<file path="src/rtl/disp_scheduler_pkg.sv">
// Shared constants for the display scheduler: requester ids and active-low glyphs.
package disp_pkg;

    localparam int unsigned N_REQ = 4;

    typedef enum logic [1:0] {
        REQ_CLOCK = 2'd0,
        REQ_MODE  = 2'd1,
        REQ_DATE  = 2'd2,
        REQ_ALARM = 2'd3
    } req_id_t;

    // Bit 0 is segment a, bit 6 is segment g; a zero lights the segment.
    typedef logic [0:6] seg_t;

    localparam seg_t SEG_BLANK = 7'h7F;
    localparam seg_t SEG_DASH  = 7'b1111110;

    localparam seg_t SEG_DIGIT [10] = '{
        7'b0000001, 7'b1001111, 7'b0010010, 7'b0000110, 7'b1001100,
        7'b0100100, 7'b0100000, 7'b0001111, 7'b0000000, 7'b0000100
    };

endpackage

</file>
<file path="src/rtl/disp_scheduler_if.sv">
// Requester-side bundle of the display scheduler: requests, digit values, blink masks and the pins.
interface disp_scheduler_if;
    import disp_pkg::*;

    logic [N_REQ-1:0] req;
    logic [63:0]      val;
    logic [15:0]      blink_mask;
    logic [N_REQ-1:0] grant;
    seg_t             seg;
    logic [3:0]       digit;

    modport master (output req, val, blink_mask, input grant, seg, digit);
    modport slave  (input req, val, blink_mask, output grant, seg, digit);

endinterface

</file>
<file path="src/rtl/disp_scheduler_bcd_to_seg.sv">
// Combinational nibble to active-low seven-segment glyph: 0-9 digits, A-E dash, F blank.
module bcd_to_seg
    import disp_pkg::*;
(
    input  logic [3:0] nibble,
    output seg_t       seg
);

    always_comb begin
        seg = SEG_DASH;
        if (nibble <= 4'd9)
            seg = SEG_DIGIT[nibble];
        else if (nibble == 4'hF)
            seg = SEG_BLANK;
    end

endmodule

</file>
<file path="src/rtl/disp_scheduler.sv">
// Fixed-priority owner arbitration with hold, digit scan and BCD decode for the shared display.
// Optional per-digit blinking is enabled by defining DISP_BLINK_EN.
module disp_scheduler
    import disp_pkg::*;
#(
    parameter int unsigned SCAN_DIV   = 100_000,
    parameter int unsigned HOLD_STEPS = 500,
    parameter int unsigned BLINK_DIV  = 50_000_000
) (
    input  logic              clk,
    input  logic              reset,
    disp_scheduler_if.slave   bus
);

    localparam int unsigned SCAN_W = (SCAN_DIV > 1) ? $clog2(SCAN_DIV) : 1;
    localparam int unsigned HOLD_W = $clog2(HOLD_STEPS + 1);

    logic [SCAN_W-1:0] scan_cnt;
    logic [HOLD_W-1:0] hold_cnt;
    logic [1:0]        idx;
    logic              step;
    logic [N_REQ-1:0]  grant, grant_next, top_req;
    logic [1:0]        owner;
    logic [3:0]        nibble;
    seg_t              glyph;
    seg_t              seg;
    logic [3:0]        digit;
    logic              blank;

    assign step = (scan_cnt == SCAN_W'(SCAN_DIV - 1));

    always_comb begin
        top_req = '0;
        owner   = '0;
        for (int unsigned i = 0; i < N_REQ; i++) begin
            if (bus.req[i]) begin
                top_req    = '0;
                top_req[i] = 1'b1;
            end
            if (grant[i])
                owner = 2'(i);
        end
    end

    // One-hot compare: top_req > grant means a request above the current owner.
    always_comb begin
        grant_next = grant;
        if (grant == '0 || (bus.req & grant) == '0)
            grant_next = top_req;
        else if (top_req > grant && hold_cnt >= HOLD_W'(HOLD_STEPS))
            grant_next = top_req;
    end

    assign nibble = bus.val[{owner, idx, 2'b00} +: 4];

    bcd_to_seg u_dec (
        .nibble (nibble),
        .seg    (glyph)
    );

`ifdef DISP_BLINK_EN
    localparam int unsigned BLINK_W = (BLINK_DIV > 1) ? $clog2(BLINK_DIV) : 1;
    logic [BLINK_W-1:0] blink_cnt;
    logic               phase;

    always_ff @(posedge clk) begin
        if (reset) begin
            blink_cnt <= '0;
            phase     <= 1'b0;
        end else if (blink_cnt == BLINK_W'(BLINK_DIV - 1)) begin
            blink_cnt <= '0;
            phase     <= ~phase;
        end else begin
            blink_cnt <= blink_cnt + 1'b1;
        end
    end

    assign blank = phase & bus.blink_mask[{owner, idx}];
`else
    logic unused_mask;
    assign unused_mask = ^bus.blink_mask;
    assign blank       = 1'b0;
`endif

    // Pins only update on a scan step, so a new owner shows up at the next step boundary.
    always_ff @(posedge clk) begin
        if (reset) begin
            grant    <= '0;
            hold_cnt <= '0;
            scan_cnt <= '0;
            idx      <= '0;
            seg      <= SEG_BLANK;
            digit    <= '1;
        end else begin
            grant <= grant_next;
            if (grant_next != grant)
                hold_cnt <= '0;
            else if (step && hold_cnt < HOLD_W'(HOLD_STEPS))
                hold_cnt <= hold_cnt + 1'b1;

            if (step) begin
                scan_cnt <= '0;
                idx      <= idx + 2'd1;
                if (grant == '0) begin
                    digit <= '1;
                    seg   <= SEG_BLANK;
                end else begin
                    digit <= ~(4'b0001 << idx);
                    seg   <= blank ? SEG_BLANK : glyph;
                end
            end else begin
                scan_cnt <= scan_cnt + 1'b1;
            end
        end
    end

    assign bus.grant = grant;
    assign bus.seg   = seg;
    assign bus.digit = digit;

endmodule

</file>
<file path="src/flat_wrapper.sv">
// flat-port wrapper written by rule: the top's interface ports become plain ports
module disp_scheduler_flat import disp_pkg::*;
#(
    parameter int unsigned SCAN_DIV   = 100_000,
    parameter int unsigned HOLD_STEPS = 500,
    parameter int unsigned BLINK_DIV  = 50_000_000
)
  (clk, reset, bus_req, bus_val, bus_blink_mask, bus_grant, bus_seg, bus_digit);
  disp_scheduler_if bus_i ();
  input  logic clk;
  input  logic reset;
  input wire logic [$bits(bus_i.req)-1:0] bus_req;
  input wire logic [$bits(bus_i.val)-1:0] bus_val;
  input wire logic [$bits(bus_i.blink_mask)-1:0] bus_blink_mask;
  output wire logic [$bits(bus_i.grant)-1:0] bus_grant;
  output wire logic [$bits(bus_i.seg)-1:0] bus_seg;
  output wire logic [$bits(bus_i.digit)-1:0] bus_digit;
  assign bus_i.req = bus_req;
  assign bus_i.val = bus_val;
  assign bus_i.blink_mask = bus_blink_mask;
  assign bus_grant = bus_i.grant;
  assign bus_seg = bus_i.seg;
  assign bus_digit = bus_i.digit;
  disp_scheduler #(.SCAN_DIV(SCAN_DIV), .HOLD_STEPS(HOLD_STEPS), .BLINK_DIV(BLINK_DIV)) u_core (.clk(clk), .reset(reset), .bus(bus_i));
endmodule
</file>
<file path="config.mk">
export PLATFORM = ihp-sg13g2
export DESIGN_NAME = disp_scheduler_flat
export DESIGN_NICKNAME = d
export VERILOG_FILES = /design/src/rtl/disp_scheduler_pkg.sv /design/src/rtl/disp_scheduler_if.sv /design/src/rtl/disp_scheduler_bcd_to_seg.sv /design/src/rtl/disp_scheduler.sv /design/src/flat_wrapper.sv
export SDC_FILE = /design/constraint.sdc
export NUM_CORES = 1
export LEC_CHECK = 0
export BUFFER_PORTS_ARGS = -buffer_cell sg13g2_buf_4
export CAP_MARGIN = 30
export CORE_MARGIN = 35
export CORE_UTILIZATION = 39
export DETAILED_ROUTE_END_ITERATION = 8
export GPL_TIMING_DRIVEN = 1
export SETUP_SLACK_MARGIN = 0.2
export SYNTH_ARGS = -nofsm -noshare
export SYNTH_HDL_FRONTEND = slang
export SYNTH_SLANG_ARGS = --single-unit
</file>
<file path="constraint.sdc">
create_clock -name clk -period 2.4 [get_ports clk]
set_input_delay 0.24 -clock clk [delete_from_list [all_inputs] [get_ports clk]]
set_output_delay 0.24 -clock clk [all_outputs]
set_load 0.02 [all_outputs]
</file>
==> results of run 1 <==
cells by family after synthesis:
logic type             after synthesis
multiplexers                        24
AO/OA/AOI/OAI                       36
flip-flops                          43
AND/OR/NAND/NOR                    152
XOR/XNOR                            25
other                                1
buffers and inverters               23
power by group through the flow:
stage	combinational, uW	sequential [uW]	clock (uW)
finish	180	954	306
CTS	179	953	323
floorplan	93.1	965	0
global route	198	953	351
detailed placement	178	966	0
global placement	176	966	0
critical path: cells and delay by family, from the launching register on:
kind	cells	cell delay [ns]
AOI/OAI and AO/OA	2	0.21
buffers and inverters	2	0.41
and+or+nand+nor	2	0.10
muxes	3	0.64
DFF	1	0.40
worst paths after layout:
check,to,slack (ns),cells after the start
setup / recovery,u_core.bus.seg[6]$_SDFFE_PP1P_,0.52,9
hold / removal,u_core.scan_cnt[6]$_SDFF_PP0_,0.17,2
setup reg to reg,u_core.bus.seg[6]$_SDFFE_PP1P_,0.52,9
hold reg to reg,u_core.hold_cnt[8]$_SDFFE_PP0P_,0.30,2
state kept, by name, summed over array words and instances, names as in the netlist:
name and flops:
u_core.bus.grant 4, u_core.idx 2, u_core.bus.digit 4, u_core.scan_cnt 17, u_core.hold_cnt 9, u_core.bus.seg 7
cell type report:
cell class                      instances  share of cell area [%]
Tie cell                               43                    4.62
Multi-Input combinational cell        237                    41.2
Clock buffer                            9                    1.93
Inverter                                8                   0.644
Sequential cell                        43                    31.2
Timing Repair Buffer                  102                    20.0
Clock inverter                          5                   0.403
synth_stat cells (4+ instances only):
master,number,area [um^2]
a21oi_1,14,127
a22oi_1,6,65.1
and2_1,6,54.4
and3_1,5,63.5
and4_1,5,72.6
buf_1,8,58.1
buf_2,4,36.3
dfrbpq_1,43,2110
inv_1,8,43.5
mux2_1,8,145
mux4_1,16,610
nand2_1,25,181
nand2b_1,8,72.6
nand3_1,9,81.6
nor2_1,63,457
nor2b_1,8,72.6
nor3_1,6,54.4
o21ai_1,11,99.8
or2_1,5,45.4
xnor2_1,11,160
xor2_1,14,203
through the flow:
| stage | total power (uW) | instances | hold slack (ns) | util, % |
|---|---|---|---|---|
| after floorplan | 1060 | 346 | 0.262 | - |
| after global placement | 1140 | 433 | 0.280 | 52.9 |
| after detailed placement | 1140 | 433 | 0.287 | 52.9 |
| after CTS | 1460 | 447 | 0.157 | 54.2 |
| after global routing | 1500 | 447 | 0.143 | 54.2 |
| final | 1440 | 447 | 0.171 | 54.2 |
routing by layer:
metal   part of all wire [%]  routed length (um)  vias to the layer above  global-route usage (%)
Metal1                     -                   -                     1339                       -
Metal2                    45                5270                     1054                    9.67
Metal3                    54                6370                       28                    9.26
Metal4                  0.73                  86                        2                       0
Metal5                 0.060                   7                        -                       0
==> flow_summary.yaml, run 1 <==
route:
  detail_route.vias_per_cell: 5.42
  vias_after_detailed_routing: 2423
  ant_nets: 0
  first_iter_violations: 63
  routed_wl_um: 11700
  drc_errors: 0
  drt_first_pass_iters: 4
  drt-wirelength-per-cell_um: 26.3
worst_setup_path:
  chain_of_cells_forming_the_critical_path: "buf_2 > mux4_1 > mux4_1 > a21oi_2 > buf_1 > mux2_1 > a22oi_1 > nor2_1 > nor2_1"
  worst_setup_path_start_kind: "flop"
  criticalPathCategory: "reg2reg"
  crit-reg2reg-launch: "u_core.idx[1]$_SDFFE_PP0P_"
  critical_path_max_stage_delay_ns: 0.40
  crit_path_start: "u_core.idx[1]$_SDFFE_PP0P_"
  slowest_stage: "dfrbpq_1"
  worstPathArrival_ns: 1.99
  critPathMaxFanout: 8
  critical_path_required_ns: 2.50
  end_kind: "flop"
finish:
  mostFrequentLayoutCells: "buf_4 (93), nor2_1 (63), dfrbpq_1 (43), tiehi (43), nand2_1 (25)"
  final_design_area_no_fill_um2: 6760
  final.fill_count: 713
  layout.nets: 530
  area.growth.synth_to_final_pct: 32.8
  combined_area_of_the_multi_input_logic_cells_um2: 2790
  regArea_um2: 2110
  final_layout_size_suffix_gt1_share_pct: 22.1
  antenna_cells_inserted: 0
  most_frequent_standard_cell_in_the_layout_excluding_fill_and_tap_cells: "buf_4"
timing:
  period_share_pct: 78.4
  timing_hold_violations_final: 0
  setup_tns_ns: 0
  fmaxAchievable_mhz: 531
  worst_clock_skew_ns: 0.00598
  setup-violations-final: 0
  max_slew_margin_pct: 86.2
  fanout_violations: 0
  tightest_slew_ns: 0.345
  rsz0062_at_grt: "no"
  timing.final.max_slew_violations: 0
  final_critical_path_setup_slack_ns: 0.517
  post-route-min-period_ns: 1.88
cts:
  postCtsResizedCells: 0
  cts_hold_repair.buffers: 0
  clkSinkCount: 43
  cts.clk_slew.worst_paths_ns: 0.05
  cts_tree: "done"
  worst_skew_pair.late_latency_ns: 0.23
  cts.htree.levels: 3
  clockRootBuffer: "buf_4"
  numCtsBuffers: 9
  cts-root-to-sink-buffers: 2
  postCtsSetupBuffers: 0
synthesis:
  ys_types: 35
  syn_inst: 304
  post_synth_xor_area_fraction_pct: 7.13
  syn-mean-instance-area_um2: 16.7
  synth-seq-area-share_pct: 41.4
  yosys_warnings: 1
  fraction_of_the_mapped_netlist_area_in_simple_logic_gates_pct: 25.7
  netlist_area_um2: 5090
  post_synth_mux_area_share_pct: 14.8
  ys_dominant_reg_cell: "dfrbpq_1"
  synth-compound-area-share_pct: 7.05
  synth_comb_area_leader: "simple AND/OR/NAND/NOR gates"
  yosys_register_bits: 43
power:
  internal_power_uw: 1200
  clock_power_share_pct: 21.3
  vdd_drop_max_mv: 2.57
  combPwrFrac_pct: 12.5
  net_switching_power_figure_uw: 244
  switching_share_pct: 17.0
  power_per_cell_area_nw_per_um2: 213
  power.leakage_uw: 0.389
  pwr-share-seq_pct: 66.2
place:
  placement.io_buffers: 84
  dp.final_hpwl_um: 9990
  globalplace.congestion: 0.616
  post-place-ws_ns: 0.515
  dpl-instance-area_um2: 6600
die:
  design.die.area_um2: 33900
  placement_rows: 29
  fp.dieH_um: 184
  number_of_well_taps: 0
  die_width_um: 184
  design.core.area_um2: 12500
  initial_core_util_pct: 40.8
  floorplan.io_pins: 101
job:
  maxCapViolations: 0
global_route:
  grt_first_pass_wirelength_um: 18000
  grt_antenna_before_repair: 0
  global_route.overflow_total: 0
  grt_pass1_vias: 2629
  grt_start_max_net_pins: 9
  gr-usage-all-layers_pct: 4.73
worst_hold_path:
  worst_hold_path_type: "in2reg"
  timing.hold.worst.start: "reset"
status:
  status: "complete, no violations"
Power figures use the tool's default switching activity.
==> run 2, diff against run 1 <==
Clock period 2.4 ns to 1.8 ns, I/O delays scaled along.
==> flow_summary.yaml, run 2 (same netlist as run 1, synthesis figures left out) <==
timing:
  timing_hold_violations_final: 0
  timing.final.max_slew_violations: 0
  max_slew_margin_pct: 89.7
  fanout_violations: 0
  fmaxAchievable_mhz: 657
  post-route-min-period_ns: 1.52
  period_share_pct: 84.5
  worst_clock_skew_ns: 0.0101
  rsz0062_at_grt: "no"
  setup_tns_ns: 0
  tightest_slew_ns: 0.258
  setup-violations-final: 0
worst_setup_path:
  rr_worst_depth: 10
  reg2reg_slack_ns: 0.28
  crit_path_start: "u_core.idx[1]$_SDFFE_PP0P_"
  cp.buffers_inverters: 3
  worstPathArrival_ns: 1.64
  end_kind: "flop"
  slowest_stage: "dfrbpq_2"
  worst_setup_path_start_kind: "flop"
  criticalPathCategory: "reg2reg"
  critPathMaxFanout: 8
  chain_of_cells_forming_the_critical_path: "buf_8 > buf_2 > mux4_1 > nand3_1 > and3_2 > buf_1 > a21oi_1 > nand2b_1 > a21oi_1 > nor2_1"
  rr_endpoint: "u_core.bus.seg[5]$_SDFFE_PP1P_"
  critical_path_required_ns: 1.92
  crit-reg2reg-launch: "u_core.idx[1]$_SDFFE_PP0P_"
  cpMostUsedCell: "a21oi_1"
  critical_path_max_stage_delay_ns: 0.26
  timing.critical_path.max_delay_family: "simple AND/OR/NAND/NOR gates"
die:
  number_of_well_taps: 0
  placement_rows: 29
  fp.dieH_um: 184
  die_width_um: 184
  design.die.area_um2: 33900
  floorplan.io_pins: 101
  design.core.area_um2: 12500
  initial_core_util_pct: 40.8
cts:
  worst_skew_pair.late_latency_ns: 0.23
  cts-root-to-sink-buffers: 2
  cts_hold_repair.buffers: 0
  cts.clk_slew.worst_paths_ns: 0.05
  clockRootBuffer: "buf_4"
  cts.htree.levels: 3
  cts_tree: "done"
  clkSinkCount: 43
  numCtsBuffers: 9
finish:
  most_frequent_standard_cell_in_the_layout_excluding_fill_and_tap_cells: "buf_4"
  largest_reg_flops: 17
  final_layout_size_suffix_gt1_share_pct: 23.9
  mostFrequentLayoutCells: "buf_4 (93), nor2_1 (63), tiehi (43), dfrbpq_1 (42), buf_1 (26)"
  area.growth.synth_to_final_pct: 36.7
  antenna_cells_inserted: 0
  regMostFlops: "u_core.scan_cnt"
  layout.nets: 547
  final_design_area_no_fill_um2: 6960
  finalNonFillerCells: 464
  largest_registers: "u_core.scan_cnt x17, u_core.hold_cnt x9, u_core.bus.seg x7"
power:
  power.leakage_uw: 0.379
  switching_share_pct: 17.6
  internal_power_uw: 1600
  power_per_cell_area_nw_per_um2: 279
  clock_power_share_pct: 21.4
  net_switching_power_figure_uw: 341
  vdd_drop_max_mv: 2.57
  pwr-share-seq_pct: 65.3
  combPwrFrac_pct: 13.2
place:
  dp.final_hpwl_um: 10300
  dpl-instance-area_um2: 6670
  place_inst: 439
  globalplace.congestion: 0.614
  placement.io_buffers: 84
worst_hold_path:
  worst_hold_path_type: "in2reg"
  hold_end: "u_core.idx[0]$_SDFFE_PP0P_"
  worst_hold_path.num_cells: 2
  timing.hold.worst.start: "reset"
route:
  wl_metal3_um: 6570
  route.metal4.wl_um: 149
  detail_route.vias_per_cell: 5.31
  routed_wl_um: 12300
  first_iter_violations: 157
  vias_after_detailed_routing: 2466
  drc_errors: 0
  ant_nets: 0
  wl_metal2_um: 5540
  drt-wirelength-per-cell_um: 26.4
  drt_first_pass_iters: 4
  highest_layer: "Metal4"
global_route:
  grt_start_max_net_pins: 9
  global_route.overflow_total: 0
  grt_pass1_vias: 2611
  grt_first_pass_wirelength_um: 18200
  gr-usage-all-layers_pct: 4.88
  grt_antenna_before_repair: 0
status:
  status: "complete, no violations"
job:
  maxCapViolations: 0
run 2: cell count changes in the layout (fill, tap and decap cells not counted), sizes merged:
cell / change
buf: +17
run 2: through the flow:
step	utilization [%]	setup WS, ns	power, uW	hold slack (ns)
after detailed placement	53.5	0.0518	1530	0.283
after CTS	54.9	0.200	1950	0.0932
after global placement	53.5	0.0996	1520	0.277
after floorplan	-	0.384	1410	0.262
after global routing	55.8	0.191	2020	0.0797
final	55.8	0.279	1940	0.105
run 2: what timing repair did:
item | CTS | global route
gates resized for setup | 3 | 7
hold endpoints to repair | 0 | 0
setup buffers | 2 | 9
endpoints found under the setup margin | 6 | 8
pin swaps | 1 | 4
run 2: how the worst max path moves through the flow:
stage / endpoint / slack (ns) / depth (start not counted)
after floorplan: u_core.bus.seg[6]$_SDFFE_PP1P_ / 0.38 / 8
after global placement: u_core.bus.seg[5]$_SDFFE_PP1P_ / 0.1 / 10
after detailed placement: u_core.bus.seg[5]$_SDFFE_PP1P_ / 0.05 / 10
after CTS: u_core.bus.seg[4]$_SDFFE_PP1P_ / 0.20 / 9
after global routing: u_core.bus.seg[3]$_SDFFE_PP1P_ / 0.19 / 10
final: u_core.bus.seg[5]$_SDFFE_PP1P_ / 0.28 / 10
run 2: final cells by class:
cell class / instances / area, um^2
Clock inverter: 5 / 27.2
Timing Repair Buffer: 119 / 1550
Clock buffer: 9 / 131
Inverter: 8 / 43.5
Tie cell: 43 / 312
Multi-Input combinational cell: 237 / 2790
Fill cell: 719 / 5510
Sequential cell: 43 / 2110
run 2: routing by layer:
layer	track usage (%)	vias up
Metal2	10.3	1066
Metal4	0	0
Metal3	9.26	26
Metal1	-	1374
Metal5	0	-
run 2: power groups by stage:
stage	combinational [uW]	clock, uW	sequential, uW
after global placement	238	0	1290
after CTS	249	433	1270
after floorplan	124	0	1290
after global routing	281	474	1270
after detailed placement	245	0	1290
final	257	417	1270
run 2: worst register-to-register path, delay by kind of cell (launching register included):
family | cells | stage delay [ns]
compound gates | 2 | 0.15
buf+inv | 3 | 0.38
flops | 1 | 0.26
mux | 1 | 0.24
simple gates | 4 | 0.38
==> run 3, diff against run 2 <==
Settings changed: PLACE_DENSITY set to 0.66.
Clock period 1.8 ns to 1.3 ns, I/O delays scaled along.
==> flow_summary.yaml, run 3 (same netlist as run 1, synthesis figures left out) <==
status:
  status: "complete, but fails checks"
  failed_checks: "setup timing"
place:
  dp.final_hpwl_um: 10600
  post-place-ws_ns: -0.142
  globalplace.congestion: 0.632
  place_inst: 475
  dpl-instance-area_um2: 7100
  placement.io_buffers: 84
global_route:
  grt_antenna_before_repair: 0
  gr-usage-all-layers_pct: 5.13
  grt_first_pass_wirelength_um: 19400
  grt_pass1_vias: 2856
  grt_start_max_net_pins: 9
  global_route.overflow_total: 0
worst_setup_path:
  reg2reg_slack_ns: -0.17
  worst_setup_path_start_kind: "flop"
  crit-reg2reg-launch: "u_core.idx[1]$_SDFFE_PP0P_"
  crit_path_start: "u_core.idx[1]$_SDFFE_PP0P_"
  end_kind: "flop"
  slowest_stage: "dfrbpq_2"
  cpMostUsedCell: "buf_8"
  critical_path_max_stage_delay_ns: 0.25
  critical_path_required_ns: 1.41
  rr_endpoint: "u_core.bus.seg[5]$_SDFFE_PP1P_"
  chain_of_cells_forming_the_critical_path: "buf_8 > buf_1 > buf_8 > mux4_1 > a22oi_1 > and3_2 > buf_8 > nor2_1 > o21ai_1 > a21oi_2 > nor2_2"
  worstPathArrival_ns: 1.58
  timing.critical_path.max_delay_family: "buffers and inverters"
  rr_worst_depth: 11
  critPathMaxFanout: 8
  cp.buffers_inverters: 4
  criticalPathCategory: "reg2reg"
power:
  power.leakage_uw: 0.344
  switching_share_pct: 17.6
  net_switching_power_figure_uw: 493
  power_uw: 2790
  clock_power_share_pct: 21.2
  power_per_cell_area_nw_per_um2: 353
  internal_power_uw: 2300
  combPwrFrac_pct: 15.8
  vdd_drop_max_mv: 6.97
  pwr-share-seq_pct: 63.0
route:
  drt_first_pass_iters: 4
  drt-wirelength-per-cell_um: 24.8
  first_iter_violations: 109
  drc_errors: 0
  vias_after_detailed_routing: 2667
  detail_route.vias_per_cell: 5.04
  routed_wl_um: 13100
  ant_nets: 0
worst_hold_path:
  timing.hold.worst.start: "reset"
  hold_end: "u_core.bus.grant[0]$_SDFF_PP0_"
  worst_hold_path_type: "in2reg"
  worst_hold_path.num_cells: 2
cts:
  cts-root-to-sink-buffers: 2
  cts.clk_slew.worst_paths_ns: 0.05
  clkSinkCount: 43
  clockRootBuffer: "buf_4"
  numCtsBuffers: 9
  worst_skew_pair.late_latency_ns: 0.23
  cts_tree: "done"
  cts.htree.levels: 3
timing:
  rsz0062_at_grt: "yes"
  post-route-min-period_ns: 1.47
  tightest_slew_ns: 0.196
  setup-violations-final: 7
  worst_clock_skew_ns: 0.00733
  max_slew_margin_pct: 92.2
  timing_hold_violations_final: 0
  fmaxAchievable_mhz: 682
  final_critical_path_setup_slack_ns: -0.166
  timing.final.max_slew_violations: 0
  period_share_pct: 113
  fanout_violations: 0
finish:
  mostFrequentLayoutCells: "buf_4 (98), buf_1 (72), tiehi (43), nor2_1 (36), dfrbpq_1 (34)"
  area.growth.synth_to_final_pct: 55.2
  regArea_um2: 2120
  largest_reg_flops: 17
  postLayoutCoreUtil_pct: 63.3
  combined_area_of_the_multi_input_logic_cells_um2: 2960
  final.fill_count: 641
  final_design_area_no_fill_um2: 7900
  final_layout_size_suffix_gt1_share_pct: 34.6
  regMostFlops: "u_core.scan_cnt"
  largest_registers: "u_core.scan_cnt x17, u_core.hold_cnt x9, u_core.bus.seg x7"
  layout.nets: 610
  antenna_cells_inserted: 0
  finalNonFillerCells: 529
  most_frequent_standard_cell_in_the_layout_excluding_fill_and_tap_cells: "buf_4"
die:
  design.die.area_um2: 33900
  number_of_well_taps: 0
  floorplan.io_pins: 101
  initial_core_util_pct: 40.8
  fp.dieH_um: 184
  placement_rows: 29
  design.core.area_um2: 12500
  die_width_um: 184
job:
  maxCapViolations: 0
-- run 3: cell count changes in the layout (fill, tap and decap cells not counted), sizes merged --
cell / delta
buf: +65
-- run 3: layout make-up --
type / instances / share of cell area [%]
clock buffer: 11 / 1.84
clock inverter: 5 / 0.345
inverter: 8 / 0.551
multi-input combinational: 237 / 37.5
sequential: 43 / 26.9
tie: 43 / 3.95
timing repair buffer: 182 / 28.9
-- run 3: metal layers --
metal,track usage [%],vias up,routed length [um]
Metal1,-,1503,-
Metal2,10.5,1148,6130
Metal3,9.97,16,6930
Metal4,0,0,39
Metal5,0,-,0
-- run 3: power groups by stage --
stage	combinational [uW]	clock [uW]	sequential, uW
after floorplan	186	0	1790
after global placement	367	0	1780
after detailed placement	374	0	1780
after CTS	415	615	1760
after global routing	474	669	1760
final	440	592	1760
-- run 3: worst max path at each step --
stage	depth (start not counted)	end
floorplan	9	u_core.bus.seg[3]$_SDFFE_PP1P_
global placement	9	u_core.bus.seg[1]$_SDFFE_PP1P_
detailed placement	9	u_core.bus.seg[1]$_SDFFE_PP1P_
CTS	9	u_core.bus.seg[3]$_SDFFE_PP1P_
global route	10	u_core.bus.seg[5]$_SDFFE_PP1P_
finish	11	u_core.bus.seg[5]$_SDFFE_PP1P_
-- run 3: stage by stage --
| step | hold slack (ns) | TNS (ns) |
|---|---|---|
| 2_1_floorplan | 0.244 | 0 |
| 4_1_cts | 0.0623 | -0.826 |
| 5_1_grt | 0.0570 | -1.88 |
| 6_report | 0.0729 | -0.902 |
| 3_3_place_gp | 0.277 | -0.763 |
| 3_5_place_dp | 0.277 | -0.813 |
-- run 3: timing repair --
| action | CTS | global route |
|---|---|---|
| pin swaps | 23 | 18 |
| setup buffers | 18 | 20 |
| hold buffers | 0 | 0 |
| resized for setup | 43 | 19 |
| setup endpoints to repair | 38 | 40 |
| cloned | 0 | 0 |
